### config.mk
export PLATFORM = ihp-sg13g2
export DESIGN_NAME = serial_alu_seq_flat
export DESIGN_NICKNAME = d
export VERILOG_FILES = /design/src/rtl/serial_alu_pkg.sv /design/src/rtl/serial_alu_seq_if.sv /design/src/rtl/serial_alu_shreg.sv /design/src/rtl/serial_alu_seq.sv /design/src/flat_wrapper.sv
export SDC_FILE = /design/constraint.sdc
export NUM_CORES = 1
export LEC_CHECK = 0
export ABC_AREA = 0
export BUFFER_PORTS_ARGS = -buffer_cell sg13g2_buf_4
export CORE_MARGIN = 30
export CORE_UTILIZATION = 36
export DETAILED_ROUTE_END_ITERATION = 7
export PLACE_DENSITY = 0.64
export SLEW_MARGIN = 10
export SYNTH_ARGS = -nofsm -noshare
export SYNTH_HDL_FRONTEND = slang
export SYNTH_HIERARCHICAL = 1
export SYNTH_SLANG_ARGS = --single-unit
### constraint.sdc
create_clock -name clk -period 1.7 [get_ports clk]
set_input_delay 0 -clock clk [delete_from_list [all_inputs] [get_ports clk]]
set_output_delay 0 -clock clk [all_outputs]
set_load 0.03 [all_outputs]
### src/rtl/serial_alu_pkg.sv
// Shared types for the bit-serial ALU sequencer: op codes, FSM states and
// the per-bit carry/borrow chain update.
package serial_alu_pkg;

    localparam logic [1:0] OP_ADD = 2'b00;
    localparam logic [1:0] OP_SUB = 2'b01;
    localparam logic [1:0] OP_OR  = 2'b10;
    localparam logic [1:0] OP_AND = 2'b11;

    typedef enum logic [1:0] {
        IDLE = 2'b00,
        RUN  = 2'b01,
        DONE = 2'b10
    } state_e;

    typedef struct packed {
        logic r;
        logic c_next;
    } chain_t;

    // The 1-bit ALU has no carry-in, so the incoming chain bit is folded in here.
    function automatic chain_t chain_step(input logic [1:0] op, input logic alu_out,
                                          input logic alu_d, input logic c);
        chain_t s;
        s.r      = alu_out ^ c;
        s.c_next = 1'b0;
        case (op)
            OP_ADD:  s.c_next = alu_d | (alu_out & c);
            OP_SUB:  s.c_next = alu_d | (~alu_out & c);
            default: s.r      = alu_out;
        endcase
        return s;
    endfunction

endpackage

### src/rtl/serial_alu_seq_if.sv
// Request/response handshake bundle for serial_alu_seq.
// SERIAL_ALU_SEQ_ZERO_FLAG_EN adds the out_zero response signal.
interface serial_alu_seq_if #(
    parameter int unsigned WIDTH = 8
);
    logic             in_valid;
    logic             in_ready;
    logic [1:0]       in_op;
    logic [WIDTH-1:0] in_a;
    logic [WIDTH-1:0] in_b;
    logic             out_valid;
    logic             out_ready;
    logic [WIDTH-1:0] out_result;
    logic             out_flag;
`ifdef SERIAL_ALU_SEQ_ZERO_FLAG_EN
    logic             out_zero;
`endif

    modport slave (
        input  in_valid, in_op, in_a, in_b, out_ready,
`ifdef SERIAL_ALU_SEQ_ZERO_FLAG_EN
        output out_zero,
`endif
        output in_ready, out_valid, out_result, out_flag
    );

    modport master (
        output in_valid, in_op, in_a, in_b, out_ready,
`ifdef SERIAL_ALU_SEQ_ZERO_FLAG_EN
        input  out_zero,
`endif
        input  in_ready, out_valid, out_result, out_flag
    );

endinterface

### src/rtl/serial_alu_shreg.sv
// Parallel-load, right-shift operand register; exposes the bit currently at the LSB.
module serial_alu_shreg #(
    parameter int unsigned WIDTH = 8
) (
    input  logic             clk,
    input  logic             rst,
    input  logic             i_load,
    input  logic             i_shift,
    input  logic [WIDTH-1:0] i_d,
    output logic             o_lsb
);

    logic [WIDTH-1:0] r_q;

    always_ff @(posedge clk) begin
        if (rst) begin
            r_q <= '0;
        end else if (i_load) begin
            r_q <= i_d;
        end else if (i_shift) begin
            r_q <= {1'b0, r_q[WIDTH-1:1]};
        end
    end

    assign o_lsb = r_q[0];

endmodule

### src/rtl/serial_alu_seq.sv
// Bit-serial sequencer driving an external 1-bit ALU, LSB first, with carry chaining.
// SERIAL_ALU_SEQ_ZERO_FLAG_EN adds out_zero (result == 0) on the response side.
module serial_alu_seq
    import serial_alu_pkg::*;
#(
    parameter int unsigned WIDTH = 8
) (
    input  logic             clk,
    input  logic             rst,
    serial_alu_seq_if.slave  bus,
    output logic [1:0]       alu_op,
    output logic             alu_a,
    output logic             alu_b,
    input  logic             alu_out,
    input  logic             alu_d
);

    localparam int unsigned CW = (WIDTH > 1) ? $clog2(WIDTH) : 1;

    state_e           r_state;
    state_e           w_next;
    logic [1:0]       r_op;
    logic             r_c;
    logic [CW-1:0]    r_cnt;
    logic [WIDTH-1:0] r_result;
    logic             w_accept;
    logic             w_run;
    logic             w_last;
    logic             w_a_bit;
    logic             w_b_bit;
    chain_t           w_step;

    assign bus.in_ready = (r_state == IDLE) & ~rst;
    assign w_accept     = bus.in_valid & bus.in_ready;
    assign w_run        = (r_state == RUN);
    assign w_last       = (r_cnt == CW'(WIDTH - 1));
    assign w_step       = chain_step(r_op, alu_out, alu_d, r_c);

    always_ff @(posedge clk) begin
        if (rst) begin
            r_state <= IDLE;
        end else begin
            r_state <= w_next;
        end
    end

    always_comb begin
        w_next = r_state;
        case (r_state)
            IDLE:    if (w_accept) w_next = RUN;
            RUN:     if (w_last) w_next = DONE;
            DONE:    if (bus.out_ready) w_next = IDLE;
            default: w_next = IDLE;
        endcase
    end

    serial_alu_shreg #(.WIDTH(WIDTH)) u_shreg_a (
        .clk     (clk),
        .rst     (rst),
        .i_load  (w_accept),
        .i_shift (w_run),
        .i_d     (bus.in_a),
        .o_lsb   (w_a_bit)
    );

    serial_alu_shreg #(.WIDTH(WIDTH)) u_shreg_b (
        .clk     (clk),
        .rst     (rst),
        .i_load  (w_accept),
        .i_shift (w_run),
        .i_d     (bus.in_b),
        .o_lsb   (w_b_bit)
    );

    // Result enters at the MSB so bit i settles at position i after WIDTH shifts.
    always_ff @(posedge clk) begin
        if (rst) begin
            r_op     <= OP_ADD;
            r_c      <= 1'b0;
            r_cnt    <= '0;
            r_result <= '0;
        end else if (w_accept) begin
            r_op     <= bus.in_op;
            r_c      <= 1'b0;
            r_cnt    <= '0;
            r_result <= '0;
        end else if (w_run) begin
            r_result <= {w_step.r, r_result[WIDTH-1:1]};
            r_c      <= w_step.c_next;
            r_cnt    <= r_cnt + CW'(1);
        end
    end

`ifdef SERIAL_ALU_SEQ_ZERO_FLAG_EN
    logic r_nz;

    always_ff @(posedge clk) begin
        if (rst || w_accept) begin
            r_nz <= 1'b0;
        end else if (w_run) begin
            r_nz <= r_nz | w_step.r;
        end
    end

    assign bus.out_zero = (r_state == DONE) & ~r_nz;
`endif

    assign alu_op         = r_op;
    assign alu_a          = w_run & w_a_bit;
    assign alu_b          = w_run & w_b_bit;
    assign bus.out_valid  = (r_state == DONE);
    assign bus.out_result = r_result;
    assign bus.out_flag   = (r_state == DONE) & r_c;

endmodule
### src/flat_wrapper.sv
// flat-port wrapper written by rule: the top's interface ports become plain ports
module serial_alu_seq_flat import serial_alu_pkg::*;
#(
    parameter int unsigned WIDTH = 8
)
  (clk, rst, alu_op, alu_a, alu_b, alu_out, alu_d, bus_in_valid, bus_in_op, bus_in_a, bus_in_b, bus_out_ready, bus_in_ready, bus_out_valid, bus_out_result, bus_out_flag);
  serial_alu_seq_if #(.WIDTH(WIDTH)) bus_i ();
  input  logic clk;
  input  logic rst;
  output logic [1:0] alu_op;
  output logic alu_a;
  output logic alu_b;
  input  logic alu_out;
  input  logic alu_d;
  input wire logic [$bits(bus_i.in_valid)-1:0] bus_in_valid;
  input wire logic [$bits(bus_i.in_op)-1:0] bus_in_op;
  input wire logic [$bits(bus_i.in_a)-1:0] bus_in_a;
  input wire logic [$bits(bus_i.in_b)-1:0] bus_in_b;
  input wire logic [$bits(bus_i.out_ready)-1:0] bus_out_ready;
  output wire logic [$bits(bus_i.in_ready)-1:0] bus_in_ready;
  output wire logic [$bits(bus_i.out_valid)-1:0] bus_out_valid;
  output wire logic [$bits(bus_i.out_result)-1:0] bus_out_result;
  output wire logic [$bits(bus_i.out_flag)-1:0] bus_out_flag;
  assign bus_i.in_valid = bus_in_valid;
  assign bus_i.in_op = bus_in_op;
  assign bus_i.in_a = bus_in_a;
  assign bus_i.in_b = bus_in_b;
  assign bus_i.out_ready = bus_out_ready;
  assign bus_in_ready = bus_i.in_ready;
  assign bus_out_valid = bus_i.out_valid;
  assign bus_out_result = bus_i.out_result;
  assign bus_out_flag = bus_i.out_flag;
  serial_alu_seq #(.WIDTH(WIDTH)) u_core (.clk(clk), .rst(rst), .bus(bus_i), .alu_op(alu_op), .alu_a(alu_a), .alu_b(alu_b), .alu_out(alu_out), .alu_d(alu_d));
endmodule
# Word-level counts from Yosys, hierarchy flattened
# Index checks and enable logic that the tools add are counted.
# classes
add_sub_neg	1
n_mul	0
div_mod_pow	0
order_cmp	0
n_eq_ne	7
shift	0
n_mux	10
bitwise	12
reduce_logical	6
# op_table
op	n
2-to-1 mux 8 bit	4
bitwise AND 1 bit	7
2-to-1 mux 2 bit	3
!= test 2 bit (second input constant)	3
one-hot mux 2 bit (3 select lines)	1
equality test 2 x 1 -> 1 bit (second input constant)	2
zero test 2 bit	2
OR reduction 2 bit	2
adder 3 x 1 -> 3 bit (second input constant)	1
equality test 3 bit (second input constant)	1
AND reduction 3 bit	1
equality test 2 bit (second input constant)	1
NOT 1 bit	2
OR 1 bit	2
one-hot mux 1 bit (2 select lines)	1
nonzero test 2 bit	1
2-to-1 mux 1 bit	1
bitwise XOR 1 bit	1
# word_totals
register_bits	32
latchBits	0
mem_bits_rw	0
mem_bits_ro	0
inputBits	24
output_inout_bits	15
mem_count	0

# Logic depth before layout (Yosys ltp)
# Gate-level depths: netlist (run 1).
# logic_depth
word_depth	5
depth_mapped	8

# Cells and area by module
# The synthesis (run 1) kept the hierarchy.
# modules_own_cells
mod	instances	cells_per_inst	area_each_um2	seq_area_each_um2
serial_alu_shreg	2	43	796.5	391.9
serial_alu_seq	1	80	1427.9	783.8

# Worst setup path before layout (run 1)
# No wires, ideal clock.
# synth_path
path_kind	reg-to-reg
startpoint	reg u_core.r_state[0]
endpoint	reg u_core.u_shreg_a.r_q[3]
setup_ns	0.119
t_arrival_ns	1.185
path_slack_ns	0.396
stages_incl_launch_ff	7
cell_sequence	dfrbpq_1 > nor3_1 > and2_1 > buf_4 > nand2b_1 > o21ai_1 > nor2_1
# synth_via
elab_chain_cells	4
word_cells_on_any_way	6
classes_between	1 x eq/ne; 1 x mux; 2 x bitwise; 2 x reduce/logical
# synth_rtl
element	line	source
start: declaration	serial_alu_seq.sv:20	state_e r_state;
start signal: assignment	serial_alu_seq.sv:43	r_state <= w_next;
zero test 2 bit (*)	serial_alu_seq.sv:33	assign bus.in_ready = (r_state == IDLE) & ~rst;
bitwise AND 1 bit (*)	serial_alu_seq.sv:33	
named net bus_in_ready	flat_wrapper.sv:20	output wire logic [$bits(bus_i.in_ready)-1:0] bus_in_ready;
bitwise AND 1 bit (*)	serial_alu_seq.sv:34	assign w_accept = bus.in_valid & bus.in_ready;
named net u_core.w_accept	serial_alu_seq.sv:26	logic w_accept;
2-to-1 mux 8 bit or nonzero test 2 bit (tied branches)	-	
end signal: assignment	serial_alu_shreg.sv:19	r_q <= i_d;
end signal: assignment	serial_alu_shreg.sv:21	r_q <= {1'b0, r_q[WIDTH-1:1]};
end: declaration	serial_alu_shreg.sv:13	logic [WIDTH-1:0] r_q;
# Mark *: on every way through the listed nets, which the timed path passes. The rest lies on a longest branch.
# A chain may end at the register's enable or synchronous reset.

# Final worst setup path (run 1)
# layout_path
startpoint	reg u_core.r_state[1]
endpoint	out alu_a
# layout_via
elab_chain_cells	2
# layout_rtl
element	line	source
equality test 2 x 1 -> 1 bit	serial_alu_seq.sv:35	assign w_run = (r_state == RUN);
bitwise AND 1 bit	serial_alu_seq.sv:109	assign alu_a = w_run & w_a_bit;
end: declaration	flat_wrapper.sv:11	output logic alu_a;
# No other way between the ends.

==> impl_results.md, run 1 <==
* Worst Tran Pin Value at 0.190 ns
* Max-Cap Viols at 0
* Combinational power share at 10.5%
* Max FO, Critical Path at 8
* Post-route cell area at ~3900 um^2
* IR drop worst, VDD at 6550 uV
* Clock group share of total power at a little under a quarter
* Status: completed
* Dpl hpwl at 4520 um
* Commonest non-fill, non-tap cell in the layout: buf_4
* # fillers at between 500 and 600
* Post-Route WL at between 5000 and 6000 um
* Number of vias per cell at 4.87
* Pwr Density at ~410 nW/um^2
* Psw at 0.000261 W
* Port bufs at 38
* Pins over their fanout limit at 0
* Maximum clock insertion buffer count at 2
* Die W at ~150 um
* Final period utilization at 74.7%
* Syn-to-layout area delta at 29.3%
* Mean Syn Cell Area at about 18 um^2
* Netlist cell types at 27
* Post-CTS Resized at 0
* Clk slew on worst S/H paths at 0.04 ns
* CTS tree: built
* Synth warn at 6
* Flop pwr share at 66.8%
* Detail Route Antenna Nets at 0
* Core area at 8270 um^2
* Fmax at 787 MHz
* Mapped cell area at just over 3000 um^2
* Vias post-DR at roughly 1200
* Fraction of layout cells with a size suffix above 1 at between 20 and 25%
* Minimum clock period at between 1 and 1.5 ns
* Synth Flop Type: dfrbpq_1
* Later-pin clock latency in the skew report at ~0.21 ns
* Largest net degree at the start of global routing at 9
* Initial core utilization at between 30% and 40%
* Final Skew at roughly 0.0033 ns
* # Taps at 0
* Final setup vio count at 0
* Sequential fraction of the synthesis area at 51.9%
* DP Area at approximately 3700 um^2
* Drt drc at 0
* Max H-tree Level at 3
* Switching Share at 16.2%
* Leak at between 200 and 300 nW
* TritonCTS Buffers at 9
* First-pass GRT wire length at approximately 8800 um
* All-Layer GR Usage at 3.47%
* HP Class: in -> reg
* Final hold violations at 0
* Startpoint types: flop
* Number of DRC markers in iteration 0 at 51
* Pint at roughly 0.0013 W
* Vias in the first global route at 1351
* GRT overflow at 0
* RSZ-0062 raised after global routing: false
* Fin nets at about 280
* Slew Limit Fails at 0
* Relative slew slack at between 90% and 100%
* Die Y at 152 um
* Most frequent cells in the layout: buf_4 (47), dfrbpq_1 (32), tiehi (32)
* Site row count at 24
* Initial antenna violation count at 0
* Root Buffer: buf_4
* CTS Hold Bufs at 4
* RePlAce Congestion at ~0.48
* Number of synthesized register bits at 32
* Setup TNS at 0 ns
* I/O Pins at 39
* CP Capture Type: output port
* CTS Sinks at 32
* TritonRoute pass-1 iters at 4
* Setup Buffers After CTS at 0
* Crit path arrival time at ~1.3 ns
* Required @ worst endpoint at 1.70 ns
* Crit path kind: reg -> out
* # diodes at 0
* WL per Instance at approximately 22 um
* Die area at about 23000 um^2
* Mapped Cells at between 150 and 200
-- flip-flops by register name, summed over array words and instances (netlist names) --
name                   count
u_core/bus.out_result      8
u_core/u_shreg_a/r_q       8
u_core/u_shreg_b/r_q       8
u_core/r_cnt               3
u_core/alu_op              2
u_core/r_state             2
u_core/r_c                 1
-- stage by stage --
stage               setup WS, ns  instances  hold slack [ns]  total power, W  util [%]
global placement           0.580        240            0.197         0.00125      44.8
detailed placement         0.499        240            0.195         0.00125      44.8
floorplan                  0.396        195           0.0527         0.00120         -
finish                     0.429        253           0.0166         0.00161      47.2
global route               0.302        253          0.00577         0.00167      47.2
CTS                        0.389        253          0.00608         0.00163      47.2
-- synth_stat cells, types with 2 or more instances --
library cell	number	area, um^2
a21oi_1	8	72.6
a22oi_1	3	32.5
and2_1	4	36.3
buf_16	2	90.7
buf_4	2	29.0
buf_8	2	47.2
dfrbpq_1	32	1570
inv_1	3	16.3
mux2_1	16	290
nand2_1	15	109
nand2b_1	17	154
nor2_1	22	160
nor2b_1	6	54.4
nor3_1	2	18.1
o21ai_1	15	136
tiehi	3	21.8
xnor2_1	3	43.5
xor2_1	2	29.0
-- power groups by stage --
stage	combinational (W)	clock, W	sequential [W]
after floorplan	0.000118	0	0.00108
after global placement	0.000163	0	0.00108
after detailed placement	0.000163	0	0.00109
after CTS	0.000170	0.000382	0.00107
after global routing	0.000186	0.000408	0.00108
final	0.000169	0.000366	0.00107
-- final timing paths --
check                                         startpoint                  endpoint  slack (ns)  depth (start not counted)
worst min-delay path                         bus_in_b[0]   u_core/u_shreg_b/r_q[0]        0.02                          4
worst max register to register         u_core/r_state[0]   u_core/u_shreg_b/r_q[6]        0.50                          7
worst min register to register  u_core/bus.out_result[7]  u_core/bus.out_result[6]        0.31                          2
worst max-delay path                   u_core/r_state[1]                     alu_a        0.43                          6
-- critical path, stage by stage (launching register included) --
cell      delay (ns)
dfrbpq_1        0.22
nand2b_2        0.17
inv_8           0.04
buf_1           0.18
buf_1           0.20
and2_1          0.13
buf_4           0.11
-- logic make-up after synthesis --
logic type / after synthesis / synth area share (%)
AO/OA/AOI/OAI: 26 / 7.98
XOR/XNOR: 5 / 2.40
buffers and inverters: 11 / 6.97
flip-flops: 32 / 51.9
multiplexers: 16 / 9.61
other: 3 / 0.721
AND/OR/NAND/NOR: 73 / 20.4
-- cell type report --
type / count / area, um^2 / share of cell area [%]
clock buffers: 9 / 131 / 3.34
inverters: 4 / 34.5 / 0.882
multi-input cells: 120 / 1220 / 31.3
flip-flops and latches: 32 / 1570 / 40.1
tie cells: 32 / 232 / 5.95
repair buffers: 56 / 720 / 18.4
-- layer usage --
layer   GRT usage, %  vias to the layer above  routed length [um]
Metal2          9.51                      503                3430
Metal5             0                        -                   0
Metal3          4.90                       13                2160
Metal1             -                      716                   -
Metal4             0                        0                  63
Note: power is estimated with default switching activity, not from simulation.
==> inputs of run 2 (changes only) <==
--- a/config.mk
+++ b/config.mk
@@ -10,7 +10,7 @@
 export CORE_MARGIN = 30
 export CORE_UTILIZATION = 36
 export DETAILED_ROUTE_END_ITERATION = 7
-export PLACE_DENSITY = 0.64
+export PLACE_DENSITY = 0.66
 export SLEW_MARGIN = 10
 export SYNTH_ARGS = -nofsm -noshare
 export SYNTH_HDL_FRONTEND = slang
==> constraint.sdc (replaced) <==
create_clock -name clk -period 1.15 [get_ports clk]
set_input_delay 0 -clock clk [delete_from_list [all_inputs] [get_ports clk]]
set_output_delay 0 -clock clk [all_outputs]
set_load 0.03 [all_outputs]
==> impl_results.md, run 2 (same netlist as run 1, synthesis figures left out) <==
* Status: completed
* HP Class: in -> reg
* Fraction of layout cells with a size suffix above 1 at a little over a fifth
* Final setup vio count at 0
* Leak at 291 nW
* Crit. Startpoint: u_core/r_state[0]
* Pins over their fanout limit at 0
* Clk slew on worst S/H paths at around 0.040 ns
* # fillers at between 400 and 500
* Startpoint types: flop
* # Taps at 0
* Die W at ~150 um
* I/O Pins at 39
* # diodes at 0
* Worst Tran Pin Value at ~0.17 ns
* Multi-input logic area at about 1200 um^2
* GRT overflow at 0
* Site row count at 24
* Relative slew slack at approximately 93%
* All-Layer GR Usage at 3.45%
* Minimum clock period at 1.03 ns
* Die Y at approximately 150 um
* Setup Buffers After CTS at 0
* Final Skew at 0.00427 ns
* Dpl hpwl at between 4000 and 5000 um
* RSZ-0062 raised after global routing: false
* FF-to-FF Start: u_core/r_state[0]
* Required @ worst endpoint at between 1 and 1.5 ns
* Max-Cap Viols at 0
* Commonest non-fill, non-tap cell in the layout: buf_4
* Final hold violations at 0
* Syn-to-layout area delta at 32.1%
* Maximum clock insertion buffer count at 2
* Max FO, Critical Path at 8
* Crit path arrival time at around 1.1 ns
* Die area at around 23000 um^2
* Initial core utilization at between 30% and 40%
* Vias post-DR at 1241
* Pwr Density at roughly 600 nW/um^2
* Max H-tree Level at 3
* Worst hold start: bus_in_a[2]
* CTS tree: built
* Post-CTS Resized at 0
* Initial antenna violation count at 0
* Core area at 8270 um^2
* Number of DRC markers in iteration 0 at 21
* IR drop worst, VDD at approximately 3800 uV
* Largest net degree at the start of global routing at 9
* Drt drc at 0
* CTS Sinks at 32
* Metal3 WL post-DR at 2430 um
* Root Buffer: buf_4
* First-pass GRT wire length at between 8000 and 9000 um
* Register area at ~1600 um^2
* Final period utilization at approximately nine tenths
* CTS Hold Bufs at 7
* Metal4 routed wirelength at ~8 um
* Fin nets at about 280
* Later-pin clock latency in the skew report at ~0.22 ns
* Fmax at between 900 and 1000 MHz
* Detail Route Antenna Nets at 0
* Port bufs at 38
* Slew Limit Fails at 0
* WL per Instance at ~21 um
* TritonCTS Buffers at 9
* Number of vias per cell at 4.83
* Setup TNS at 0 ns
* Wl on Metal2 at between 2000 and 3000 um
* RePlAce Congestion at slightly above 0.5
* TritonRoute pass-1 iters at 4
* Hold Slack at 0.0109 ns
* Crit path kind: reg -> reg
* Most frequent cells in the layout: buf_4 (48), dfrbpq_1 (32), tiehi (32)
* Vias in the first global route at approximately 1400
* Post-Route WL at ~5400 um
* CP Capture Type: flop
==> run 2: changes by cell type in the layout (fill, tap and decap cells not counted) <==
cell / before / now
buf_1: 13 / 10
buf_4: 47 / 48
dlygate4sd3_1: 4 / 8
nor3_1: 2 / 1
nor3_2: 1 / 2
buf_2: 1 / 3
==> run 2: final timing paths <==
check	to	slack, ns	cells past startpoint
worst min register to register	u_core/bus.out_result[0]	0.30	2
worst max register to register	u_core/u_shreg_b/r_q[7]	0.12	6
worst min-delay path	u_core/u_shreg_a/r_q[2]	0.01	4
worst max-delay path	u_core/u_shreg_b/r_q[7]	0.12	6
==> run 2: power breakdown <==
part / switching [W] / internal [W]
Sequential: 0.0000198 / 0.00157
Combinational: 0.000111 / 0.000148
Clock: 0.000247 / 0.000285
Total: 0.000377 / 0.00200
==> run 2: cell type report <==
type | count | share of cell area [%]
inverter | 4 | 0.864
timing repair buffer | 60 | 20.0
sequential | 32 | 39.3
clock buffer | 9 | 3.27
tie | 32 | 5.82
multi-input combinational | 120 | 30.8
==> run 2: metal layers <==
metal   share of wire [%]  global-route usage, %
Metal5                  0                      0
Metal4               0.15                      0
Metal3                 45                   5.51
Metal2                 55                   8.62
==> run 2: critical path: stages, from the launching register on <==
cell	delay (ns)
dfrbpq_1	0.23
nor3_2	0.12
and2_1	0.19
buf_1	0.18
nor2b_1	0.06
a22oi_1	0.09
nor2_1	0.04
==> run 2: per-stage QoR <==
step                      power, W  setup WS [ns]  cell area (um^2)  cells  utilization [%]
after floorplan            0.00178         0.0191              3240    195                -
after global placement     0.00184          0.138              3730    240             45.1
after detailed placement   0.00185          0.102              3730    240             45.1
after CTS                  0.00240         0.0999              3970    256             48.0
after global routing       0.00248        0.00952              3990    257             48.2
final                      0.00238          0.123              3990    257             48.2
==> inputs of run 3 (changes only) <==
--- a/config.mk
+++ b/config.mk
@@ -10,7 +10,7 @@
 export CORE_MARGIN = 30
 export CORE_UTILIZATION = 36
 export DETAILED_ROUTE_END_ITERATION = 7
-export PLACE_DENSITY = 0.66
+export PLACE_DENSITY = 0.64
 export SLEW_MARGIN = 10
 export SYNTH_ARGS = -nofsm -noshare
 export SYNTH_HDL_FRONTEND = slang
==> constraint.sdc (replaced) <==
create_clock -name clk -period 1.1 [get_ports clk]
set_input_delay 0 -clock clk [delete_from_list [all_inputs] [get_ports clk]]
set_output_delay 0 -clock clk [all_outputs]
set_load 0.03 [all_outputs]
==> impl_results.md, run 3 (same netlist as run 1, synthesis figures left out) <==
* Status: completed
* FF-to-FF Start: u_core/r_state[0]
* Fmax at 994 MHz
* Core area at 8270 um^2
* TritonCTS Buffers at 9
* Pins over their fanout limit at 0
* First-pass GRT wire length at around 8500 um
* Vias in the first global route at 1367
* Max H-tree Level at 3
* TritonRoute pass-1 iters at 4
* HP Class: in -> reg
* GR Util Metal4 at 0%
* Largest net degree at the start of global routing at 9
* Cell Chain, Critical Path: nor3_2, and2_2, buf_1, nand2b_1, o21ai_1, nor2_1
* All-Layer GR Usage at approximately 3.4%
* Dpl hpwl at ~4200 um
* Required @ worst endpoint at between 1 and 1.5 ns
* Crit path kind: reg -> reg
* Initial antenna violation count at 0
* Leak at 288 nW
* Later-pin clock latency in the skew report at between 0.2 and 0.25 ns
* Final Skew at 0.00214 ns
* Slew Limit Fails at 0
* Final period utilization at a little over 90%
* # diodes at 0
* Max-Cap Viols at 0
* RePlAce Congestion at ~0.50
* Clk slew on worst S/H paths at ~0.040 ns
* Die W at 152 um
* WL per Instance at slightly above 20 um
* # Taps at 0
* CTS tree: built
* Pwr Density at between 600 and 700 nW/um^2
* Maximum clock insertion buffer count at 2
* Reg2reg path depth at 6
* CTS Sinks at 32
* Port bufs at 38
* GRT overflow at 0
* Drt drc at 0
* Vias post-DR at about 1300
* Crit path arrival time at 1.11 ns
* R2R Setup Slk at roughly 0.094 ns
* Final setup vio count at 0
* CP Capture Type: flop
* Setup Buffers After CTS at 0
* Syn-to-layout area delta at 34.3%
* CP max stage delay at between 0.2 and 0.25 ns
* Max FO, Critical Path at 8
* Relative slew slack at 93.2%
* Final hold violations at 0
* IR drop worst, VDD at roughly 3900 uV
* Minimum clock period at roughly 1 ns
* Critical R2R Capture: u_core/u_shreg_b/r_q[3]
* Register area at 1570 um^2
* Setup TNS at 0 ns
* Die Y at about 150 um
* Site row count at 24
* Worst Tran Pin Value at around 0.17 ns
* Hold EP: u_core/u_shreg_a/r_q[6]
* Worst hold stages at 4
* Die area at roughly 23000 um^2
* Multi-input logic area at between 1000 and 1500 um^2
* Fraction of layout cells with a size suffix above 1 at between 20% and 30%
* Grt Metal2 use at 8.69%
* Number of vias per cell at 4.87
* Root Buffer: buf_4
* Number of DRC markers in iteration 0 at 60
* Initial core utilization at around 37%
* Slowest CP cell: dfrbpq_1
* Pwr Total at around 0.0025 W
* Fin nets at roughly 290
* Startpoint types: flop
* I/O Pins at 39
* Detail Route Antenna Nets at 0
* RSZ-0062 raised after global routing: false
* # fillers at 490
* Most frequent cells in the layout: buf_4 (48), dfrbpq_1 (32), tiehi (32)
* Post-Route WL at ~5400 um
* Commonest non-fill, non-tap cell in the layout: buf_4
* Metal3 Use GR at 5.17%
* Worst hold start: bus_in_a[6]
* Most used routing layer: Metal2
## run 3: cell count changes in the layout (fill, tap and decap cells not counted), sizes merged
cell / before / now
dlygate4sd3: 8 / 11
## run 3: critical path: cells and delay by family, from the launching register on
family          cells  cell delay, ns
simple gates        4            0.43
flops               1            0.24
buf+inv             1            0.17
compound gates      1            0.05
## run 3: what timing repair did
action	in CTS	in global routing
setup endpoints to repair	0	4
hold endpoints to repair	10	2
hold buffers	9	2
resized for setup	0	2
## run 3: through the flow
stage | area, um^2 | hold WS (ns) | utilization (%) | setup WS (ns) | std cells
final | 4060 | 0.0138 | 49.0 | 0.0943 | 260
after global routing | 4060 | 0.000565 | 49.0 | 0.00588 | 260
after CTS | 4020 | 0.00145 | 48.6 | 0.0785 | 258
after detailed placement | 3740 | 0.148 | 45.2 | 0.0917 | 240
after global placement | 3740 | 0.152 | 45.2 | 0.112 | 240
after floorplan | 3240 | 0.0492 | - | 0.0309 | 195
## run 3: where the power goes
part	total, W	switching, W	internal (W)
sequential	0.00166	0.0000211	0.00164
combinational	0.000280	0.000116	0.000165
clock	0.000565	0.000267	0.000298
## run 3: how the worst max path moves through the flow
stage                       from                       to  slack (ns)  depth (start not counted)
4_1_cts        u_core/r_state[0]  u_core/u_shreg_b/r_q[2]        0.08                          6
5_1_grt        u_core/r_state[0]  u_core/u_shreg_b/r_q[5]       0.006                          6
2_1_floorplan  u_core/r_state[0]  u_core/u_shreg_a/r_q[3]        0.03                          6
3_5_place_dp   u_core/r_state[0]  u_core/u_shreg_b/r_q[2]        0.09                          6
6_report       u_core/r_state[0]  u_core/u_shreg_b/r_q[3]        0.09                          6
3_3_place_gp   u_core/r_state[0]  u_core/u_shreg_a/r_q[1]        0.11                          6
## run 3: final cells by class
class	instances	area share (%)
clock buffers	9	3.22
inverters	4	0.850
multi-input cells	120	30.3
flip-flops and latches	32	38.6
tie cells	32	5.72
repair buffers	63	21.2
## run 3: metal layers
layer	wire (um)	part of all wire (%)	up-vias
Metal5	0	0	-
Metal4	85	1.6	0
Metal3	2310	43	11
Metal2	2960	55	524
Metal1	-	-	732
